===== config.mk =====
export PLATFORM = asap7
export DESIGN_NAME = fp_add_sub_pipe_flat
export DESIGN_NICKNAME = d
export VERILOG_FILES = /design/src/rtl/fp_pkg.sv /design/src/rtl/fp_add_sub_pipe_if.sv /design/src/rtl/fp_lzc.sv /design/src/rtl/fp_add_sub_pipe.sv /design/src/flat_wrapper.sv
export SDC_FILE = /design/constraint.sdc
export NUM_CORES = 1
export LEC_CHECK = 0
export BUFFER_PORTS_ARGS = -buffer_cell BUFx2_ASAP7_75t_R
export CORE_ASPECT_RATIO = 0.75
export CORE_MARGIN = 1.2
export CORE_UTILIZATION = 45
export CORNER = BC
export CTS_BUF_LIST = BUFx4_ASAP7_75t_R BUFx8_ASAP7_75t_R
export CTS_CLUSTER_DIAMETER = 5
export DETAILED_ROUTE_END_ITERATION = 8
export PLACE_DENSITY = 0.64
export REMOVE_ABC_BUFFERS = 1
export SYNTH_ARGS = -nofsm -noshare
export SYNTH_HDL_FRONTEND = slang
export SYNTH_SLANG_ARGS = --single-unit
export TNS_END_PERCENT = 50

===== constraint.sdc =====
# times in ps, capacitances in fF
create_clock -name clk -period 605 [get_ports clk]
set_input_delay 121 -clock clk [delete_from_list [all_inputs] [get_ports clk]]
set_output_delay 121 -clock clk [all_outputs]
set_load 1 [all_outputs]

===== src/rtl/fp_pkg.sv =====
// Shared definitions for the floating-point add/sub pipeline.
//   fp_class_e  : operand classification after unpacking
//   sp_kind_e   : kind of special result resolved in the first stage
//   special_t   : special-result payload carried down the pipe
//   helpers     : field-width helpers and canonical quiet-NaN pattern
package fp_pkg;

    typedef enum logic [1:0] {FP_ZERO, FP_NORM, FP_INF, FP_NAN} fp_class_e;

    typedef enum logic [1:0] {SP_NONE, SP_QNAN, SP_INF, SP_ZERO} sp_kind_e;

    typedef struct packed {
        sp_kind_e kind;
        logic     sign;
        logic     invalid;
    } special_t;

    // guard, round and sticky bits kept below the mantissa
    localparam int GRS_BITS = 3;

    function automatic int fp_width(input int e_bits, input int m_bits);
        return 1 + e_bits + m_bits;
    endfunction

    // sign 0, exponent all ones, fraction MSB set
    function automatic logic [63:0] fp_qnan(input int e_bits, input int m_bits);
        return (((64'd1 << e_bits) - 64'd1) << m_bits) | (64'd1 << (m_bits - 1));
    endfunction

endpackage


===== src/rtl/fp_add_sub_pipe_if.sv =====
// Handshake bundle for fp_add_sub_pipe.
//   in_valid/in_ready/a/b/op_sel : operand stream into the pipe
//   out_valid/out_ready/result/flags : result stream out of the pipe
//   master : the side feeding operands and consuming results
//   slave  : the pipe itself
interface fp_add_sub_pipe_if #(
    parameter int EXP_BITS  = 8,
    parameter int MANT_BITS = 23
);
    localparam int WIDTH = 1 + EXP_BITS + MANT_BITS;

    logic             in_valid;
    logic             in_ready;
    logic [WIDTH-1:0] a;
    logic [WIDTH-1:0] b;
    logic             op_sel;
    logic             out_valid;
    logic             out_ready;
    logic [WIDTH-1:0] result;
    logic [2:0]       flags;

    modport master (
        output in_valid, a, b, op_sel, out_ready,
        input  in_ready, out_valid, result, flags
    );

    modport slave (
        input  in_valid, a, b, op_sel, out_ready,
        output in_ready, out_valid, result, flags
    );

endinterface


===== src/rtl/fp_lzc.sv =====
// Combinational leading-zero counter.
//   din : vector to scan, MSB first
//   cnt : number of zeros above the highest set bit (W when din is zero)
module fp_lzc #(
    parameter int W = 27,
    localparam int CW = $clog2(W + 1)
) (
    input  logic [W-1:0]  din,
    output logic [CW-1:0] cnt
);

    // later iterations overwrite earlier ones, so the highest set bit wins
    always_comb begin
        cnt = CW'(W);
        for (int i = 0; i < W; i++) begin
            if (din[i]) cnt = CW'(W - 1 - i);
        end
    end

endmodule


===== src/rtl/fp_add_sub_pipe.sv =====
// Four-stage IEEE-754 adder/subtractor with round-to-nearest-even.
//   clk, rst    : clock, synchronous active-high reset
//   io (slave)  : operands a/b with op_sel (0 add, 1 subtract) on a valid/ready
//                 input; result and flags {invalid, overflow, underflow} on a
//                 valid/ready output
// Stages: S1 unpack/classify/swap, S2 align, S3 add/sub + lzc,
// S4 normalise/round/pack. Every stage advances on one shared enable, so a
// stalled output freezes the whole pipe, bubbles included.
module fp_add_sub_pipe
    import fp_pkg::*;
#(
    parameter int EXP_BITS  = 8,
    parameter int MANT_BITS = 23
) (
    input  logic         clk,
    input  logic         rst,
    fp_add_sub_pipe_if.slave io
);

    localparam int E     = EXP_BITS;
    localparam int M     = MANT_BITS;
    localparam int WIDTH = fp_width(E, M);
    localparam int XW    = M + 1 + GRS_BITS;   // hidden + fraction + G,R,S
    localparam int SW    = XW + 1;             // plus carry
    localparam int LW    = $clog2(XW + 1);

    localparam logic [63:0]      QNAN64   = fp_qnan(E, M);
    localparam logic [WIDTH-1:0] QNAN     = QNAN64[WIDTH-1:0];
    localparam logic [E-1:0]     EXP_ONES = '1;
    localparam logic signed [E+1:0] EXP_MAX = (E+2)'((1 << E) - 1);

    typedef struct packed {
        special_t     sp;
        logic         sign;
        logic [E-1:0] exp;
        logic         eff_sub;
        logic [M:0]   big_m;
        logic [M:0]   small_m;
        logic [E-1:0] diff;
    } s1_t;

    typedef struct packed {
        special_t      sp;
        logic          sign;
        logic [E-1:0]  exp;
        logic          eff_sub;
        logic [XW-1:0] big_x;
        logic [XW-1:0] small_x;
    } s2_t;

    typedef struct packed {
        special_t      sp;
        logic          sign;
        logic [E-1:0]  exp;
        logic [SW-1:0] sum;
        logic [LW-1:0] lzc;
    } s3_t;

    function automatic fp_class_e classify(input logic [E-1:0] e, input logic [M-1:0] f);
        if (e == '0) return FP_ZERO;
        if (e == '1) return (f == '0) ? FP_INF : FP_NAN;
        return FP_NORM;
    endfunction

    logic en;
    logic v1, v2, v3;
    s1_t  s1_d, s1_q;
    s2_t  s2_d, s2_q;
    s3_t  s3_d, s3_q;
    logic             out_valid_q;
    logic [WIDTH-1:0] result_q;
    logic [2:0]       flags_q;

    assign en          = !out_valid_q || io.out_ready;
    assign io.in_ready = en;
    assign io.out_valid = out_valid_q;
    assign io.result   = result_q;
    assign io.flags    = flags_q;

    // ---------------- S1: unpack, classify, swap, specials ----------------
    logic         a_s, b_s, a_big;
    logic [E-1:0] a_e, b_e;
    logic [M-1:0] a_f, b_f;
    fp_class_e    a_c, b_c;

    always_comb begin
        a_s   = io.a[WIDTH-1];
        a_e   = io.a[WIDTH-2:M];
        a_f   = io.a[M-1:0];
        b_s   = io.b[WIDTH-1] ^ io.op_sel;
        b_e   = io.b[WIDTH-2:M];
        b_f   = io.b[M-1:0];
        a_c   = classify(a_e, a_f);
        b_c   = classify(b_e, b_f);
        a_big = {a_e, a_f} >= {b_e, b_f};

        s1_d         = '0;
        s1_d.eff_sub = a_s ^ b_s;
        // a flushed subnormal contributes a zero mantissa
        if (a_big) begin
            s1_d.sign    = a_s;
            s1_d.exp     = a_e;
            s1_d.big_m   = {a_c == FP_NORM, a_f};
            s1_d.small_m = (b_c == FP_NORM) ? {1'b1, b_f} : '0;
            s1_d.diff    = a_e - b_e;
        end else begin
            s1_d.sign    = b_s;
            s1_d.exp     = b_e;
            s1_d.big_m   = {b_c == FP_NORM, b_f};
            s1_d.small_m = (a_c == FP_NORM) ? {1'b1, a_f} : '0;
            s1_d.diff    = b_e - a_e;
        end

        // x+0 with x nonzero falls through to the arithmetic path, which
        // reproduces x exactly since the small mantissa is zero
        if (a_c == FP_NAN || b_c == FP_NAN) begin
            s1_d.sp.kind = SP_QNAN;
        end else if (a_c == FP_INF && b_c == FP_INF) begin
            if (a_s != b_s) begin
                s1_d.sp.kind    = SP_QNAN;
                s1_d.sp.invalid = 1'b1;
            end else begin
                s1_d.sp.kind = SP_INF;
                s1_d.sp.sign = a_s;
            end
        end else if (a_c == FP_INF) begin
            s1_d.sp.kind = SP_INF;
            s1_d.sp.sign = a_s;
        end else if (b_c == FP_INF) begin
            s1_d.sp.kind = SP_INF;
            s1_d.sp.sign = b_s;
        end else if (a_c == FP_ZERO && b_c == FP_ZERO) begin
            s1_d.sp.kind = SP_ZERO;
            s1_d.sp.sign = a_s & b_s;
        end
    end

    // ---------------- S2: align small mantissa ----------------
    logic [XW-1:0] small_ext, lost_mask;
    logic          sticky;

    always_comb begin
        small_ext    = {s1_q.small_m, {GRS_BITS{1'b0}}};
        lost_mask    = '0;
        sticky       = 1'b0;
        s2_d.sp      = s1_q.sp;
        s2_d.sign    = s1_q.sign;
        s2_d.exp     = s1_q.exp;
        s2_d.eff_sub = s1_q.eff_sub;
        s2_d.big_x   = {s1_q.big_m, {GRS_BITS{1'b0}}};
        if (32'(s1_q.diff) >= 32'(XW - 1)) begin
            // everything lands at or below the sticky position
            s2_d.small_x = {{(XW-1){1'b0}}, |s1_q.small_m};
        end else begin
            lost_mask    = ~({XW{1'b1}} << s1_q.diff);
            sticky       = |(small_ext & lost_mask);
            s2_d.small_x = (small_ext >> s1_q.diff) | {{(XW-1){1'b0}}, sticky};
        end
    end

    // ---------------- S3: add/sub and leading-zero count ----------------
    logic [SW-1:0] sum_d;
    logic [LW-1:0] lzc_d;

    assign sum_d = s2_q.eff_sub ? ({1'b0, s2_q.big_x} - {1'b0, s2_q.small_x})
                                : ({1'b0, s2_q.big_x} + {1'b0, s2_q.small_x});

    fp_lzc #(.W(XW)) u_lzc (
        .din (sum_d[XW-1:0]),
        .cnt (lzc_d)
    );

    always_comb begin
        s3_d.sp   = s2_q.sp;
        s3_d.sign = s2_q.sign;
        s3_d.exp  = s2_q.exp;
        s3_d.sum  = sum_d;
        s3_d.lzc  = lzc_d;
    end

    // ---------------- S4: normalise, round, pack ----------------
    logic [XW-1:0]         norm;
    logic signed [E+1:0]   exp_n, exp_r;
    logic                  rnd_up;
    logic [M+1:0]          mant_r;
    logic [M-1:0]          frac_r;
    logic [WIDTH-1:0]      res_d;
    logic [2:0]            flg_d;

    always_comb begin
        if (s3_q.sum[SW-1]) begin
            // the shifted-out bit folds into sticky
            norm  = {s3_q.sum[SW-1:2], s3_q.sum[1] | s3_q.sum[0]};
            exp_n = $signed({2'b00, s3_q.exp}) + $signed((E+2)'(1));
        end else begin
            norm  = s3_q.sum[XW-1:0] << s3_q.lzc;
            exp_n = $signed({2'b00, s3_q.exp}) - $signed({{(E+2-LW){1'b0}}, s3_q.lzc});
        end

        rnd_up = norm[GRS_BITS-1] & (norm[GRS_BITS-2] | norm[0] | norm[GRS_BITS]);
        mant_r = {1'b0, norm[XW-1:GRS_BITS]} + (M+2)'(rnd_up);
        exp_r  = mant_r[M+1] ? exp_n + $signed((E+2)'(1)) : exp_n;
        frac_r = mant_r[M+1] ? mant_r[M:1] : mant_r[M-1:0];

        res_d = '0;
        flg_d = '0;
        case (s3_q.sp.kind)
            SP_QNAN: begin
                res_d = QNAN;
                flg_d = {s3_q.sp.invalid, 2'b00};
            end
            SP_INF:  res_d = {s3_q.sp.sign, EXP_ONES, {M{1'b0}}};
            SP_ZERO: res_d = {s3_q.sp.sign, {(WIDTH-1){1'b0}}};
            default: begin
                if (s3_q.sum == '0) begin
                    res_d = '0;     // exact cancellation gives +0
                end else if (!exp_r[E+1] && exp_r >= EXP_MAX) begin
                    res_d = {s3_q.sign, EXP_ONES, {M{1'b0}}};
                    flg_d = 3'b010;
                end else if (exp_r[E+1] || exp_r == '0) begin
                    res_d = {s3_q.sign, {(WIDTH-1){1'b0}}};
                    flg_d = 3'b001;
                end else begin
                    res_d = {s3_q.sign, exp_r[E-1:0], frac_r};
                end
            end
        endcase
    end

    // ---------------- pipeline registers ----------------
    always_ff @(posedge clk) begin
        if (rst) begin
            v1          <= 1'b0;
            v2          <= 1'b0;
            v3          <= 1'b0;
            out_valid_q <= 1'b0;
            result_q    <= '0;
            flags_q     <= '0;
        end else if (en) begin
            v1          <= io.in_valid;
            s1_q        <= s1_d;
            v2          <= v1;
            s2_q        <= s2_d;
            v3          <= v2;
            s3_q        <= s3_d;
            out_valid_q <= v3;
            if (v3) begin
                result_q <= res_d;
                flags_q  <= flg_d;
            end
        end
    end

endmodule


===== src/flat_wrapper.sv =====
// flat-port wrapper written by rule: the top's interface ports become plain ports
module fp_add_sub_pipe_flat import fp_pkg::*;
#(
    parameter int EXP_BITS  = 8,
    parameter int MANT_BITS = 23
)
  (clk, rst, io_in_valid, io_a, io_b, io_op_sel, io_out_ready, io_in_ready, io_out_valid, io_result, io_flags);
  fp_add_sub_pipe_if #(.EXP_BITS(EXP_BITS), .MANT_BITS(MANT_BITS)) io_i ();
  input  logic clk;
  input  logic rst;
  input wire logic [$bits(io_i.in_valid)-1:0] io_in_valid;
  input wire logic [$bits(io_i.a)-1:0] io_a;
  input wire logic [$bits(io_i.b)-1:0] io_b;
  input wire logic [$bits(io_i.op_sel)-1:0] io_op_sel;
  input wire logic [$bits(io_i.out_ready)-1:0] io_out_ready;
  output wire logic [$bits(io_i.in_ready)-1:0] io_in_ready;
  output wire logic [$bits(io_i.out_valid)-1:0] io_out_valid;
  output wire logic [$bits(io_i.result)-1:0] io_result;
  output wire logic [$bits(io_i.flags)-1:0] io_flags;
  assign io_i.in_valid = io_in_valid;
  assign io_i.a = io_a;
  assign io_i.b = io_b;
  assign io_i.op_sel = io_op_sel;
  assign io_i.out_ready = io_out_ready;
  assign io_in_ready = io_i.in_ready;
  assign io_out_valid = io_i.out_valid;
  assign io_result = io_i.result;
  assign io_flags = io_i.flags;
  fp_add_sub_pipe #(.EXP_BITS(EXP_BITS), .MANT_BITS(MANT_BITS)) u_core (.clk(clk), .rst(rst), .io(io_i));
endmodule

# Word level (Yosys, flattened, before mapping)
# Cells that the tools add are included.
# word_totals
ff_bits	220
input_bits	69
out_inout_bits	37
elab_cells	166
# classes
n_addsub	8
order_cmp	3
n_eq_ne	12
shift	3
muxes	67
n_bitwise	12
n_reduce_logical	26
# ops
op	count
32-bit case mux with 3 select lines	1
31-bit two-way mux	2
56-bit two-way mux	1
5-bit two-way mux	10
24-bit two-way mux	2
23-bit logical NOT	2
32-bit two-way mux	1
4-bit two-way mux	8
31-bit greater-or-equal comparator	1
3-bit two-way mux	10
27-bit by 27-bit adder with 28-bit output	1
28-bit logical NOT	1
28-bit two-way mux	1
27-bit by 27-bit subtractor with 28-bit output	1
27-bit AND	1
27-bit two-way mux	1
27-bit NOT	1
27-bit by 1-bit OR with 27-bit output	1
27-bit OR reduction	1
27-bit by 5-bit left shift with 27-bit output	1
27-bit by 8-bit left shift with 27-bit output (first input constant)	1
27-bit by 8-bit >> shifter with 27-bit output	1
24-bit by 1-bit adder with 25-bit output	1
24-bit OR reduction	1
other kinds (31)	79

# Longest topological paths before layout
# logic_depth
ltp_word	28
mapped_depth	21
depth_no_buf	18

# By module
# From an unflattened synthesis, not the netlist that was laid out.
# unflattened
cells_unflattened	2265
area_unflattened_um2	266.697
# by_module_without_submodules
mod	instances	cells_per_inst	area_each_um2	seq_area_each_um2
fp_add_sub_pipe	1	2208	261.594	64.152
fp_lzc	1	57	5.103	0.000

# Worst setup path after synthesis
# OpenSTA, ideal clock, no wires.
# synth_path
path_type	reg-to-reg
from	register u_core.s3_q[0] (netlist name)
to	register u_core.result_q[1], in the netlist u_core.io.result[1]
setup_ps	13.9
arrival_ps	435.9
t_required_ps	591.1
slack_ps	155.3
path_stages_with_launch	22
path_buffers	3
period_less_slack_ps	449.7
cell_sequence	DFFHQNx1 -> BUFx6f -> INVx3 -> BUFx2 -> NAND2x1 -> FAx1 -> INVx1 -> FAx1 -> XNOR2x2 -> NAND2x1 -> OA21x2 -> XNOR2x2 -> OR3x1 -> NOR2x1 -> AND3x1 -> AND4x1 -> XNOR2x2 -> AOI21x1 -> NOR2x1 -> BUFx2 -> OR5x1 -> AOI21x1
# synth_via
elab_chain_len	13
elab_cells_between_ends	20
classes_between	3 x add/sub; 1 x order compare; 1 x shift; 8 x mux; 3 x bitwise; 4 x reduce/logical
# synth_lines
element	line_no	text
from (decl)	fp_add_sub_pipe.sv:69	s3_t s3_d, s3_q;
from (signal assigned)	fp_add_sub_pipe.sv:245	s3_q <= s3_d;
branches (longest 10 deep; another with 24-bit by 1-bit adder with 25-bit output)	-	
31-bit two-way mux *	fp_add_sub_pipe.sv:217	end else if (!exp_r[E+1] && exp_r >= EXP_MAX) begin
32-bit two-way mux *	fp_add_sub_pipe.sv:215	if (s3_q.sum == '0) begin
32-bit case mux with 3 select lines *	fp_add_sub_pipe.sv:207	case (s3_q.sp.kind)
to (signal assigned)	fp_add_sub_pipe.sv:248	result_q <= res_d;
to (decl)	fp_add_sub_pipe.sv:71	logic [WIDTH-1:0] result_q;
# Mark *: on every way between the ends.
# A chain may end at the register's enable or synchronous reset.

# Final worst setup path
# layout_path
from	register u_core.s3_q[1] (netlist name)
to	register u_core.result_q[15], in the netlist u_core.io.result[15]
# Same word-level chain as after synthesis.

==> flow_results.xml <==
<?xml version="1.0" encoding="UTF-8"?>
<metrics>
  <group name="critical_path">
    <metric name="worst_path_max_delay_cell" unit="">DFFHQNx1_ASAP7_75t_R</metric>
    <metric name="cp_data_arrival_time" unit="ps">580</metric>
    <metric name="worst_path_most_repeated_cell" unit="">AND4x1_ASAP7_75t_R</metric>
    <metric name="cpLargestDelayFamily" unit="">simple AND/OR/NAND/NOR gates</metric>
    <metric name="timing_worst_setup_path_type" unit="">reg2reg</metric>
    <metric name="critical-path-max-stage-delay" unit="ps">92</metric>
    <metric name="critical_path_peak_fanout" unit="">25</metric>
    <metric name="timing.reg2reg.setup_slack" unit="ps">74</metric>
    <metric name="worst-path-buf-inv" unit="">1</metric>
    <metric name="cells_traversed_along_the_worst_timing_path" unit="">BUFx6f -&gt; OA21x2 -&gt; AO222x2 -&gt; AO32x1 -&gt; AND4x1 -&gt; AND4x2 -&gt; AND4x1 -&gt; AND4x1 -&gt; XNOR2x2 -&gt; AOI21x1 -&gt; NOR2x1 -&gt; OR5x1 -&gt; AOI21x1</metric>
    <metric name="cp-start-kind" unit="">flop</metric>
    <metric name="critPathRequiredTime" unit="ps">654</metric>
    <metric name="sort_of_element_at_the_end_of_the_critical_path" unit="">flop</metric>
  </group>
  <group name="synthesis">
    <metric name="yosys_warnings" unit="">1</metric>
    <metric name="synth_largest_area_cell" unit="">DFFHQNx1_ASAP7_75t_R</metric>
    <metric name="dominantRegCellSynth" unit="">DFFHQNx1_ASAP7_75t_R</metric>
    <metric name="ys_top_cells_by_area" unit="">DFFHQNx1_ASAP7_75t_R 25%, NAND2x1_ASAP7_75t_R 7.3%, OA21x2_ASAP7_75t_R 6.5%, OA211x2_ASAP7_75t_R 5.7%, AO21x1_ASAP7_75t_R 5.5%</metric>
    <metric name="count_of_different_cell_masters_after_synthesis" unit="">51</metric>
    <metric name="summed_instance_area_of_the_synthesized_netlist" unit="µm²">254</metric>
    <metric name="yosys_reg_bits" unit="">220</metric>
    <metric name="yosys.area_share.xor_xnor" unit="%">6.71</metric>
    <metric name="syn_area_per_cell" unit="µm²">0.118</metric>
    <metric name="synth_comb_area_leader" unit="">compound AO/OA/AOI/OAI gates</metric>
    <metric name="synth_top_cells_by_count" unit="">243 x INVx1_ASAP7_75t_R, 220 x DFFHQNx1_ASAP7_75t_R, 211 x NAND2x1_ASAP7_75t_R</metric>
    <metric name="synth_largest_type_area_fraction" unit="%">25.3</metric>
    <metric name="post_synth_fa_ha_maj_area_fraction" unit="%">3.11</metric>
    <metric name="syn_inst" unit="">2152</metric>
    <metric name="async_flop_share" unit="%">0</metric>
    <metric name="synth_seq_area_share" unit="%">25.3</metric>
    <metric name="synth_compound_gate_area_share" unit="%">33.3</metric>
    <metric name="synth_simple_gate_area_share" unit="%">23.1</metric>
    <metric name="yosysMostFrequentCell" unit="">INVx1_ASAP7_75t_R</metric>
  </group>
  <group name="route">
    <metric name="detailed_route_vias_per_instance" unit="">8.47</metric>
    <metric name="wl_per_cell" unit="µm">2.56</metric>
    <metric name="totalWireLength" unit="µm">6120</metric>
    <metric name="m3_wirelength" unit="µm">2620</metric>
    <metric name="detail_route.iter0.violations" unit="">663</metric>
    <metric name="detailroute.wirelength.m4" unit="µm">684</metric>
    <metric name="num_vias" unit="">20200</metric>
    <metric name="postRouteAntennaNets" unit="">0</metric>
    <metric name="detail_route.first_pass.iterations" unit="">4</metric>
    <metric name="wirelength_m2" unit="µm">2650</metric>
    <metric name="route.detailed.drc" unit="">0</metric>
  </group>
  <group name="clock_tree">
    <metric name="tritoncts_clock_tree" unit="">built</metric>
    <metric name="worst_skew_pair.late_latency" unit="ps">64</metric>
    <metric name="post-cts-setup-buffers" unit="">0</metric>
    <metric name="cts_buffers" unit="">34</metric>
    <metric name="htree_num_levels" unit="">2</metric>
    <metric name="cts_root_buffer" unit="">BUFx8_ASAP7_75t_R</metric>
    <metric name="cts_clock_pin_slew_for_the_worst_setup_and_hold_paths" unit="ps">13</metric>
    <metric name="cts.sinks" unit="">220</metric>
    <metric name="cts_hold_buf" unit="">0</metric>
    <metric name="post_cts.resized_instances" unit="">0</metric>
    <metric name="number_of_buffers_on_the_longest_clock_path" unit="">3</metric>
  </group>
  <group name="floorplan">
    <metric name="starting_density_of_the_core" unit="%">45.8</metric>
    <metric name="floorplan.die.height" unit="µm">23.0</metric>
    <metric name="design.die.area" unit="µm²">685</metric>
    <metric name="fp.dieW" unit="µm">29.8</metric>
    <metric name="io_pins" unit="">106</metric>
    <metric name="coreArea" unit="µm²">554</metric>
    <metric name="placementRows" unit="">75</metric>
  </group>
  <group name="global_routing">
    <metric name="grt_use_m3" unit="%">18.1</metric>
    <metric name="global_route.peak_usage_layer" unit="">M2</metric>
    <metric name="grt_usage" unit="%">10.4</metric>
    <metric name="wire_length_of_the_first_global_routing_pass" unit="µm">9350</metric>
    <metric name="global_route.usage.m4" unit="%">2.82</metric>
    <metric name="gr-total-overflow" unit="">0</metric>
    <metric name="vias_in_the_first_global_route" unit="">17500</metric>
    <metric name="grtUsagem2" unit="%">27.7</metric>
    <metric name="grt_max_degree" unit="">68</metric>
  </group>
  <group name="place">
    <metric name="io_buffers" unit="">105</metric>
    <metric name="post-dp-hpwl" unit="µm">4740</metric>
    <metric name="place.gp.congestion" unit="">0.618</metric>
    <metric name="post_dp_cell_area" unit="µm²">258</metric>
  </group>
  <group name="flow_run">
    <metric name="max_cap_viols" unit="">0</metric>
  </group>
  <group name="min_path">
    <metric name="tightest_hold_check_type" unit="">reg2reg</metric>
  </group>
  <group name="final_layout">
    <metric name="fraction_of_final_layout_cells_sized_beyond_drive_strength_1" unit="%">37.3</metric>
    <metric name="area_delta_synth_final" unit="%">5.41</metric>
    <metric name="num-nets-final" unit="">2251</metric>
    <metric name="diode_insertion_count_for_antenna_repair" unit="">0</metric>
    <metric name="post_route_design_area" unit="µm²">268</metric>
  </group>
  <group name="timing">
    <metric name="max-slew-margin-rel" unit="%">40.0</metric>
    <metric name="timing_worst_slew_pin_value" unit="ps">192</metric>
    <metric name="period_share" unit="%">87.7</metric>
    <metric name="timing.final.setup_violations" unit="">0</metric>
    <metric name="pins_over_slew_limit" unit="">0</metric>
    <metric name="hold_viol" unit="">0</metric>
    <metric name="setup_tns" unit="ps">0</metric>
    <metric name="rsz0062_at_grt" unit="">no</metric>
    <metric name="max_freq" unit="MHz">1880</metric>
    <metric name="skew" unit="ps">5.26</metric>
    <metric name="fin_crit" unit="ps">531</metric>
  </group>
  <group name="power">
    <metric name="total_leakage_power" unit="nW">173</metric>
    <metric name="design_power_total" unit="mW">2.97</metric>
    <metric name="max_ir_drop_vdd" unit="mV">3.17</metric>
    <metric name="power.density" unit="nW/µm²">11100</metric>
  </group>
  <group name="run_status">
    <metric name="status" unit="">complete, no violations</metric>
  </group>
</metrics>
state kept, by name (all words and copies together), names as in the netlist:
name,cells
u_core.v2,1
u_core.s2_q,65
u_core.io.result,32
u_core.s1_q,70
u_core.v1,1
u_core.s3_q,46
u_core.v3,1
u_core.io.flags,3
u_core.io.out_valid,1
layout by cell type, fill, tap and decap left out, types with 22 or more instances in the layout:
| master | instances |
|---|---|
| AO22x1_ASAP7_75t_R | 32 |
| OR3x1_ASAP7_75t_R | 50 |
| OR2x2_ASAP7_75t_R | 52 |
| AND4x1_ASAP7_75t_R | 23 |
| DFFHQNx1_ASAP7_75t_R | 220 |
| OA211x2_ASAP7_75t_R | 124 |
| NOR2x1_ASAP7_75t_R | 56 |
| XOR2x2_ASAP7_75t_R | 25 |
| MAJx2_ASAP7_75t_R | 54 |
| OAI21x1_ASAP7_75t_R | 23 |
| OA21x2_ASAP7_75t_R | 161 |
| AND3x1_ASAP7_75t_R | 93 |
| BUFx2_ASAP7_75t_R | 105 |
| OR5x1_ASAP7_75t_R | 22 |
| INVx1_ASAP7_75t_R | 243 |
| XNOR2x2_ASAP7_75t_R | 79 |
| BUFx8_ASAP7_75t_R | 37 |
| AOI21x1_ASAP7_75t_R | 95 |
| AND2x2_ASAP7_75t_R | 99 |
| NAND2x1_ASAP7_75t_R | 210 |
| AO221x1_ASAP7_75t_R | 51 |
| AO32x1_ASAP7_75t_R | 37 |
| AO21x1_ASAP7_75t_R | 160 |
logic make-up (layout without fill, tap and decap cells):
group	Yosys count	after routing
simple gates	645	645
fa+ha+maj	58	58
xor+xnor	106	106
buf+inv	382	429
compound gates	741	741
flops	220	220
layer usage:
layer	vias to the layer above	share of wire, %
M1	7677	-
M2	11000	43
M3	1349	43
M4	167	11
M5	12	2.4
M6	0	0.20
M7	-	0
stage by stage:
| step | setup WS, ps | hold slack [ps] | std cells | utilization, % |
|---|---|---|---|---|
| 6_report | 74.3 | 34.8 | 2387 | 48.3 |
| 5_1_grt | 63.0 | 36.5 | 2387 | 48.3 |
| 4_1_cts | 88.7 | 35.1 | 2387 | 48.3 |
| 3_5_place_dp | 94.0 | 34.8 | 2330 | 46.6 |
| 3_3_place_gp | 103 | 34.6 | 2330 | 46.6 |
| 2_1_floorplan | -43.7 | 33.4 | 2014 | - |
worst reg2reg max path: cells and delay by family (launching register included):
kind	cells	stage delay (ps)
XOR/XNOR	1	29
buffers and inverters	1	41
AND/OR/NAND/NOR	6	249
flip-flops	1	92
AO/OA/AOI/OAI	5	106
area by class of cell:
type                       instances  area (µm²)
timing repair buffer             128        9.84
fill                            2915         287
tap                              188        5.48
multi-input combinational       1550         168
clock inverter                    17        2.43
sequential                       220        64.2
inverter                         244        10.7
clock buffer                      40        6.78
report_power, final:
group	internal (mW)	total, mW	switching [mW]
logic	0.791	1.57	0.779
clock network	0.306	0.553	0.247
registers	0.700	0.847	0.147
path summary, 6_finish.rpt:
kind / end / cells past startpoint / start
worst max-delay path: u_core.io.result[15] / 13 / u_core.s3_q[1]
worst min-delay path: u_core.s1_q[67] / 1 / u_core.s1_q[67]
worst max register to register: u_core.io.result[15] / 13 / u_core.s3_q[1]
worst min register to register: u_core.s1_q[67] / 1 / u_core.s1_q[67]
No activity file was read; power rests on OpenSTA's default activity.
